==> config.mk <==
export PLATFORM = ihp-sg13g2
export DESIGN_NAME = clk_div
export DESIGN_NICKNAME = d
export VERILOG_FILES = /design/src/rtl/clk_div.sv
export SDC_FILE = /design/constraint.sdc
export NUM_CORES = 1
export LEC_CHECK = 0
export BUFFER_PORTS_ARGS = -buffer_cell sg13g2_buf_4
export CAP_MARGIN = 20
export CORE_AREA = 20 20 83 86
export DETAILED_ROUTE_END_ITERATION = 6
export DIE_AREA = 0 0 103 106
export HOLD_SLACK_MARGIN = 0.1
export SYNTH_ARGS = -nofsm -noshare
export SYNTH_HDL_FRONTEND = slang
export SYNTH_SLANG_ARGS = --single-unit
==> constraint.sdc <==
create_clock -name CLK -period 1.1 [get_ports CLK]
set_input_delay 0 -clock CLK [delete_from_list [all_inputs] [get_ports CLK]]
set_output_delay 0 -clock CLK [all_outputs]
set_load 0.02 [all_outputs]
==> src/rtl/clk_div.sv <==
// Programmable integer clock divider with combinational bypass for ratios 0/1 or when disabled.
// Latency: div_q toggles one CLK edge after terminal count; bypass mux switches combinationally.
// Backpressure: none, free-running; ratio changes take effect at the next phase compare.
module clk_div #(
    parameter int RATIO_WD = 5
) (
    input  logic                CLK,
    input  logic                RST,
    input  logic                CLK_EN,
    input  logic [RATIO_WD-1:0] DIV_RATIO,
    output logic                DIV_CLK
);

    localparam logic [RATIO_WD-1:0] ONE = RATIO_WD'(1);
    localparam logic [RATIO_WD-1:0] TWO = RATIO_WD'(2);

    logic                div_mode;
    logic [RATIO_WD-1:0] low_len;
    logic [RATIO_WD-1:0] high_len;
    logic [RATIO_WD-1:0] cnt;
    logic                div_q;

    // Odd ratios put the extra cycle in the high phase.
    always_comb begin
        div_mode = CLK_EN && (DIV_RATIO >= TWO);
        low_len  = DIV_RATIO >> 1;
        high_len = DIV_RATIO - low_len;
    end

    // >= rather than == so a shrunk ratio ends the current phase instead of wrapping.
    always_ff @(posedge CLK or negedge RST) begin
        if (!RST) begin
            div_q <= 1'b0;
            cnt   <= '0;
        end else if (!div_mode) begin
            div_q <= 1'b0;
            cnt   <= '0;
        end else if (!div_q && (cnt >= (low_len - ONE))) begin
            div_q <= 1'b1;
            cnt   <= '0;
        end else if (div_q && (cnt >= (high_len - ONE))) begin
            div_q <= 1'b0;
            cnt   <= '0;
        end else begin
            cnt   <= cnt + ONE;
        end
    end

    assign DIV_CLK = div_mode ? div_q : CLK;

endmodule

### Word level (Yosys, flattened, before mapping)

Cells that the tools add are included.

| operators by class | value |
|---|---|
| $add $sub $neg | 4 |
| shift-type cells | 0 |
| reduce and logical (&&, ||, !) cells | 4 |
| bitwise operators | 0 |
| magnitude comparators | 3 |
| equality and inequality tests | 1 |
| mux-type cells | 7 |
| div/mod/pow operators | 0 |
| $mul | 0 |

Operators with widths:

| cell | count |
|---|---|
| 2-to-1 mux 5 bit | 3 |
| >= comparator 5 bit | 2 |
| adder 5 x 1 -> 5 bit, second input constant | 1 |
| >= comparator 5 x 2 -> 1 bit, second input constant | 1 |
| subtractor 4 x 1 -> 5 bit, second input constant | 1 |
| subtractor 5 x 1 -> 5 bit, second input constant | 1 |
| subtractor 5 x 4 -> 5 bit | 1 |
| 2-to-1 mux 1 bit | 4 |
| logical AND 1 bit | 3 |
| != test 3 x 1 -> 1 bit, second input constant | 1 |
| zero test 1 bit | 1 |

| storage, ports and cells | value |
|---|---|
| register bits after elaboration | 6 |
| input bits | 8 |
| output and inout bits | 1 |
| memories kept | 0 |
| bits in read-only memories | 0 |
| bits in latches | 0 |
| memory bits (writable) | 0 |
| word-level logic and storage cells | 21 |

### Depth between registers and ports, before layout

Gate-level depths: netlist (run 1).

| logic depth | value |
|---|---|
| depth after elaboration | 7 |
| mapped depth | 6 |
| depth with buffers taken out | 5 |

==> results of run 1 <==
-- worst max-delay path: cells and delay by family (launching register included) --
kind,cells,cell delay (ns)
and+or+nand+nor,4,0.38
DFF,1,0.25
buffers and inverters,1,0.14
AOI/OAI and AO/OA,1,0.13
-- placed cells by master (no fill, tap or decap), drive strengths merged, types with 4 or more instances in the layout --
cell | synthesis | routed
buf | 2 | 21
o21ai | 8 | 8
nor3 | 8 | 8
inv | 7 | 8
xnor2 | 7 | 7
nand2 | 6 | 6
dfrbpq | 5 | 5
and2 | 4 | 4
a21oi | 4 | 4
nor2 | 4 | 4
-- stage by stage --
step / util / hold WS, ns / setup WS (ns)
2_1_floorplan: - / 0.0970 / 0.0676
3_3_place_gp: 0.284 / 0.166 / 0.0781
3_5_place_dp: 0.284 / 0.166 / 0.0375
4_1_cts: 0.309 / 0.142 / 0.0202
5_1_grt: 0.314 / 0.179 / 0.0128
6_report: 0.314 / 0.140 / 0.0797
-- cell families after synthesis --
family,count (synthesis)
simple gates,35
compound gates,16
buf+inv,9
xor+xnor,8
flops,5
-- worst min-delay path by stage --
stage	start	end	slack, ns	cells after the start
3_3_place_gp	CLK	DIV_CLK	0.17	3
4_1_cts	DIV_RATIO[4]	div_q	0.14	4
3_5_place_dp	CLK	DIV_CLK	0.17	3
5_1_grt	DIV_RATIO[4]	div_q	0.18	4
2_1_floorplan	RST	cnt[0]	0.1	0
6_report	DIV_RATIO[4]	div_q	0.14	4
-- flip-flops by register name, summed over array words and instances, names as in the netlist --
signal	flops
cnt	4
div_q	1
-- power by group through the flow --
stage	logic (mW)	clock network [mW]	registers, mW
after floorplan	0.0830	0.0221	0.277
after global placement	0.111	0.0434	0.277
after detailed placement	0.111	0.0434	0.277
after CTS	0.117	0.222	0.274
after global routing	0.134	0.239	0.274
final	0.120	0.217	0.274
-- metal layers --
metal   GRT usage  share of wire
Metal4          0          0.050
Metal3     0.0411           0.42
Metal5          0              0
Metal2     0.0745           0.53
-- what timing repair did --
action	4_1_cts	5_1_grt
setup buffers	0	1
setup endpoints to repair	0	5
resized for setup	0	2
hold buffers	2	0
endpoints found under the hold margin	6	0
-- final cells by class --
class / count / area share
inverters: 7 / 0.0367
clock inverters: 1 / 0.00459
flip-flops and latches: 5 / 0.206
clock buffers: 7 / 0.0581
multi-input cells: 59 / 0.535
repair buffers: 16 / 0.159
==> reports/metrics.cfg, run 1 <==
[status]
status=finished, final reports clean

[setup_path]
crit_path_start_kind=register
cp-end-kind=register
cpMaxStageDelayCell=dfrbpq_1
reg2regPathDepth=6
reg2reg_to=div_q
criticalPathCategory=register to register
worstSetupEndpoint=div_q
path_cells=nor2b_1, nor3_1, or3_1, a221oi_1, buf_2, nor4_2
crit_required_ns=1.18
r2r_slack_ns=0.08
arrival_ns=1.10
crit_start=cnt[2]
crit_fanout=7
r2r-start=cnt[2]
max_stage_delay_ns=0.25

[global_route]
grtUsageTotal=0.0276
grt_pass1_wl_um=3230
grt_antenna_before_repair=0
grt_max_degree=9
grt_overflow=0
grt_pass1_vias=568

[cts]
clock_latency_ns=0.20
cts.clk_slew.worst_paths_ns=0.04
cts_tree=done

[pwr]
ir_worst_vdd_v=0.00373
power.share.clock=0.355
pwr_density_cell_mw_per_mm2=516
total_power_uw=612
switchingPower_uw=157
power.internal_uw=454
pwr-share-seq=0.448
combinationalPowerShare=0.196
leakage_nw=165
switching_share=0.257

[yosys]
ys_types=23
synthCells=73
synthXorXnorAreaFrac=0.116
netlist_area_mm2=0.00100
syn_avg_cell_area_um2=13.7
synth_comb_area_leader=simple AND/OR/NAND/NOR gates
synth-seq-area-share=0.244
ys_seq_elements=5
synth_common_cells=nor3_1, o21ai_1, xnor2_1, inv_1, nand2_1
synthFlopType=dfrbpq_1
yosysTopAreaCell=dfrbpq_1
yosysWarnings=1
yosysTopAreaCellShare=0.244
synthTopCellsByArea=dfrbpq_1, xnor2_1, buf_16, nor3_1, o21ai_1
synth.area.mux_share=0
synthesis.nets=81
synth-compound-area-share=0.165
synth-simple-area-share=0.342

[sta]
finClkSkew_ns=0.00271
worst_pin_slew_ns=0.189
relSlewSlack=0.925
drv_fanout=0
rsz0062_at_grt=no
setup_violations=0
min_period_ns=1.02
period_share=0.928
fmax_mhz=980
setup_tns_ns=0
drv_slew=0
finalHoldViolations=0

[placement]
dp_hpwl_um=1480
io_buffer_count=8
placed_cell_area_mm2=0.00107
dp.cells=85
gp_routability_congestion=0.468

[floorplanning]
ios=9
num_tap_cells=0
core_mm2=0.00377
dieHeight_um=106
start_util=0.266
rows=16
die_x_um=103
dieArea_mm2=0.0109

[final_layout]
areaGrowthSynthToFinish_pct=18.3
fin_cells=95
fin_nets=104
n_fill_cell=269
drive_above_1_share=0.221
multi_input_area_um2=635
regArea_um2=245
design_area_mm2=0.00119
antenna_cells=0

[routing]
vias_per_cell=6.00
wl_metal2_um=1000
wire_per_inst_um=19.8
firstDrtPassIters=4
wl_um=1890
dr_total_vias=570
wl_metal3_um=788
final_antenna_net_count=0
route.detailed.drc=0
metal4_length_um=95
drt_iter0_drc=34

[job]
maxCapViolCount=0

[worst_hold_path]
hp-class=input pin to register

(Power assumes the default switching activity.)
==> run 2, diff against run 1 <==
clock period = 0.8 ns   (was 1.1 ns; I/O delays follow)
==> reports/metrics.cfg, run 2 (synthesis results as in run 1) <==
[sta]
setup_violations=5  ; +5
fmax_mhz=976  ; -0.40%
finalHoldViolations=0  ; unchanged
fin_ws_ns=-0.224  ; -0.304 ns
rsz0062_at_grt=yes
timing.hold.ws_ns=0.159  ; +0.0191 ns
finClkSkew_ns=0.00211  ; -0.000601 ns
setup_tns_ns=-1.06  ; -1.06 ns
drv_fanout=0  ; unchanged
period_share=1.28  ; +0.353
drv_slew=0  ; unchanged
min_period_ns=1.02  ; +0.00408 ns
worst_pin_slew_ns=0.218  ; +0.0288 ns
relSlewSlack=0.913  ; -0.0115

[global_route]
grtUsageTotal=0.0306  ; +0.00299
grt_antenna_before_repair=0  ; unchanged
grt_pass1_wl_um=3610  ; +12%
grt_overflow=0  ; unchanged
grt_max_degree=9  ; unchanged
grt_pass1_vias=666  ; +17%

[pwr]
total_power_uw=881  ; +44%
ir_worst_vdd_v=0.00507  ; +36%
leakage_nw=155  ; -5.8%
pwr_density_cell_mw_per_mm2=637  ; +24%

[floorplanning]
start_util=0.266  ; unchanged
dieArea_mm2=0.0109  ; unchanged
die_x_um=103  ; unchanged
core_mm2=0.00377  ; unchanged
ios=9  ; unchanged
dieHeight_um=106  ; unchanged
rows=16  ; unchanged
num_tap_cells=0  ; unchanged

[setup_path]
criticalPathCategory=register to register
crit_path_start_kind=register
crit_required_ns=0.87  ; -0.31 ns
crit_start=cnt[2]
arrival_ns=1.09  ; about the same
crit_fanout=6  ; -1
r2r-start=cnt[2]
cp-end-kind=register

[final_layout]
fin_nets=125  ; +20%
antenna_cells=0  ; unchanged
layout_common_cells=buf_1, buf_2, buf_4, o21ai_1, xnor2_1
areaGrowthSynthToFinish_pct=37.8
top_regs=cnt: 4 flops, div_q: 1 flops
regMostFlops=cnt
design_area_mm2=0.00138  ; +17%
fin_cells=116  ; +22%
largest_reg_flops=4  ; unchanged
layout_commonest_cell=buf_1
drive_above_1_share=0.293  ; +0.0721
final_core_util=0.366  ; +0.0519

[placement]
io_buffer_count=8  ; unchanged
placed_cell_area_mm2=0.00123  ; +15%
dp_hpwl_um=1720  ; +16%
dp.cells=104  ; +22%
gp_routability_congestion=0.469  ; about the same
dp_worst_setup_slack_ns=-0.225  ; -0.263 ns

[status]
status=finished, violations left
violations=setup timing

[routing]
wire_per_inst_um=19.1  ; -3.5%
vias_per_cell=5.49  ; -8.5%
dr_total_vias=637  ; +12%
drt_iter0_drc=22  ; -35%
final_antenna_net_count=0  ; unchanged
wl_metal3_um=904  ; +15%
firstDrtPassIters=4  ; unchanged
route.detailed.drc=0  ; unchanged
metal4_length_um=35  ; -63%
wl_metal2_um=1280  ; +28%
wl_um=2220  ; +18%

[job]
maxCapViolCount=0  ; unchanged

[cts]
cts_tree=done
cts.clk_slew.worst_paths_ns=0.04  ; about the same
clock_latency_ns=0.20  ; about the same

[worst_hold_path]
hp-class=input pin to register
min_from=CLK_EN

## run 2: cell types whose count changed in the layout (fill, tap and decap cells not counted), sizes merged
cell         previous run  this run
buf                    21        43
dlygate4sd3             2         1
## run 2: metal layers
| metal | track usage | vias to the layer above | part of all wire |
|---|---|---|---|
| Metal1 | - | 345 | - |
| Metal2 | 0.0841 | 284 | 0.58 |
| Metal3 | 0.0444 | 8 | 0.41 |
| Metal4 | 0 | 0 | 0.016 |
| Metal5 | 0 | - | 0 |
## run 2: worst paths after layout
path / endpoint / slack (ns) / cells past startpoint
setup / recovery: cnt[1] / -0.22 / 7
hold / removal: div_q / 0.16 / 5
setup reg to reg: cnt[1] / -0.22 / 7
hold reg to reg: div_q / 0.38 / 2
max in group asynchronous: cnt[1] / 0.41 / 2
min in group asynchronous: div_q / 0.36 / 2
## run 2: cell type report
class / instances / area [um2]
Clock inverter: 1 / 5.44
Inverter: 7 / 45.4
Clock buffer: 7 / 68.9
Fill cell: 258 / 2390
Sequential cell: 5 / 249
Multi-Input combinational cell: 59 / 668
Timing Repair Buffer: 37 / 347
## run 2: timing repair
item / in CTS / in global routing
pin swaps: 4 / 6
setup buffers: 2 / 2
hold buffers: 1 / 0
endpoints found under the setup margin: 7 / 9
hold endpoints to repair: 5 / 0
gates resized for setup: 2 / 7
## run 2: where the power goes
| group | switching (mW) | internal, mW |
|---|---|---|
| combinational | 0.103 | 0.102 |
| sequential | 0.0117 | 0.365 |
| clock | 0.117 | 0.181 |
## run 2: critical path: stages, from the launching register on
cell	delay (ns)
dfrbpq_2	0.20
nor2b_2	0.09
buf_1	0.07
o21ai_1	0.12
and3_1	0.16
o21ai_1	0.06
buf_2	0.11
nor3_1	0.10
==> run 3, diff against run 2 <==
MAX_ROUTING_LAYER = Metal4   (was not set)
==> reports/metrics.cfg, run 3 (synthesis results as in run 1) <==
[status]
status=finished, violations left
violations=setup timing

[global_route]
grt_antenna_before_repair=0  ; unchanged
grt_pass1_vias=666  ; unchanged
grtUsageTotal=0.0430  ; +0.0124
grt_max_degree=9  ; unchanged
grt_pass1_wl_um=3610  ; unchanged
grt_overflow=0  ; unchanged

[sta]
fmax_mhz=976  ; about the same
finClkSkew_ns=0.00189  ; -0.000213 ns
relSlewSlack=0.915  ; +0.00196
fin_ws_ns=-0.224  ; +0.0000980 ns
setup_violations=5  ; unchanged
period_share=1.28  ; about the same
drv_slew=0  ; unchanged
min_period_ns=1.02  ; -0.0000980 ns
timing.hold.ws_ns=0.155  ; -0.00444 ns
drv_fanout=0  ; unchanged
finalHoldViolations=0  ; unchanged
rsz0062_at_grt=yes
worst_pin_slew_ns=0.213  ; -0.00493 ns

[placement]
gp_routability_congestion=0.574  ; +23%
dp_hpwl_um=1720  ; unchanged
io_buffer_count=8  ; unchanged

[setup_path]
r2r-start=cnt[2]
criticalPathCategory=register to register
cp-end-kind=register
crit_required_ns=0.87  ; about the same
cpMaxStageDelayCell=dfrbpq_2
arrival_ns=1.09  ; about the same
reg2regPathDepth=7  ; unchanged
max_stage_delay_ns=0.20  ; about the same
path_common_cell=o21ai_1
path_cells=nor2b_2, buf_1, o21ai_1, and3_1, o21ai_1, buf_2, nor3_1
reg2reg_to=cnt[1]
crit_path_start_kind=register
crit_fanout=6  ; unchanged
r2r_slack_ns=-0.22  ; about the same

[final_layout]
top_regs=cnt: 4 flops, div_q: 1 flops
layout_common_cells=buf_1, buf_2, buf_4, o21ai_1, xnor2_1
fin_nets=125  ; unchanged
antenna_cells=0  ; unchanged
largest_reg_flops=4  ; unchanged
drive_above_1_share=0.293  ; unchanged
areaGrowthSynthToFinish_pct=37.8  ; unchanged
regMostFlops=cnt
layout_commonest_cell=buf_1

[routing]
dr_total_vias=631  ; -0.94%
wire_per_inst_um=19.1  ; -0.41%
firstDrtPassIters=4  ; unchanged
final_antenna_net_count=0  ; unchanged
wl_um=2210  ; -0.41%
vias_per_cell=5.44  ; -0.94%
drt_iter0_drc=27  ; +23%
route.detailed.drc=0  ; unchanged

[floorplanning]
start_util=0.266  ; unchanged
rows=16  ; unchanged
num_tap_cells=0  ; unchanged
dieArea_mm2=0.0109  ; unchanged
die_x_um=103  ; unchanged
core_mm2=0.00377  ; unchanged
ios=9  ; unchanged
dieHeight_um=106  ; unchanged

[cts]
cts_tree=done
clock_latency_ns=0.20  ; about the same
cts.clk_slew.worst_paths_ns=0.04  ; about the same

[pwr]
pwr_density_cell_mw_per_mm2=637  ; about the same
total_power_uw=881  ; about the same
ir_worst_vdd_v=0.00507  ; about the same
leakage_nw=155  ; unchanged

[worst_hold_path]
hp-class=input pin to register
min_from=CLK_EN
hold-path-endpoint=div_q
hold-path-cell-count=5  ; unchanged

[job]
maxCapViolCount=0  ; unchanged

[run 3: cell counts in the layout (fill, tap and decap cells not counted)]
Identical to the previous run, type by type.
[run 3: worst max path at each step]
stage,startpoint,end,slack [ns],cells after the start
after detailed placement,cnt[2],cnt[0],-0.23,6
after global routing,cnt[2],cnt[3],-0.28,6
final,cnt[2],cnt[1],-0.22,7
after CTS,cnt[2],cnt[1],-0.19,7
after global placement,cnt[2],cnt[1],-0.20,6
after floorplan,cnt[2],div_q,-0.17,5
[run 3: worst max-delay path, delay by kind of cell, from the launching register on]
family	cells	cell delay (ns)
flip-flops	1	0.20
AO/OA/AOI/OAI	2	0.18
AND/OR/NAND/NOR	3	0.35
buffers and inverters	2	0.18
[run 3: power breakdown]
| group | switching, mW | internal (mW) | total (mW) |
|---|---|---|---|
| clock | 0.118 | 0.181 | 0.299 |
| combinational | 0.103 | 0.102 | 0.205 |
| sequential | 0.0111 | 0.365 | 0.377 |
[run 3: what timing repair did]
action,in CTS,in global routing
hold buffers,1,0
setup buffers,2,2
setup endpoints to repair,7,9
gates resized for setup,2,7
pin swaps,4,6
hold endpoints to repair,5,0
[run 3: final cells by class]
type	instances	area [um2]
Clock inverter	1	5.44
Sequential cell	5	249
Inverter	7	45.4
Fill cell	258	2390
Multi-Input combinational cell	59	668
Clock buffer	7	68.9
Timing Repair Buffer	37	347
[run 3: through the flow]
stage	setup TNS [ns]	cells	area (um2)	setup WS, ns	util
4_1_cts	-0.975	114	1340	-0.195	0.354
2_1_floorplan	-0.786	73	1010	-0.171	-
3_3_place_gp	-0.967	104	1230	-0.200	0.325
6_report	-1.06	116	1380	-0.224	0.366
5_1_grt	-1.37	116	1380	-0.275	0.366
3_5_place_dp	-1.04	104	1230	-0.225	0.325
[run 3: routing by layer]
metal   routed length [um]  vias to the layer above  global-route usage
Metal3                 900                        6              0.0444
Metal2                1270                      280              0.0841
Metal4                  36                        0                   0
Metal1                   -                      345                   -
Metal5                   0                        -                   -
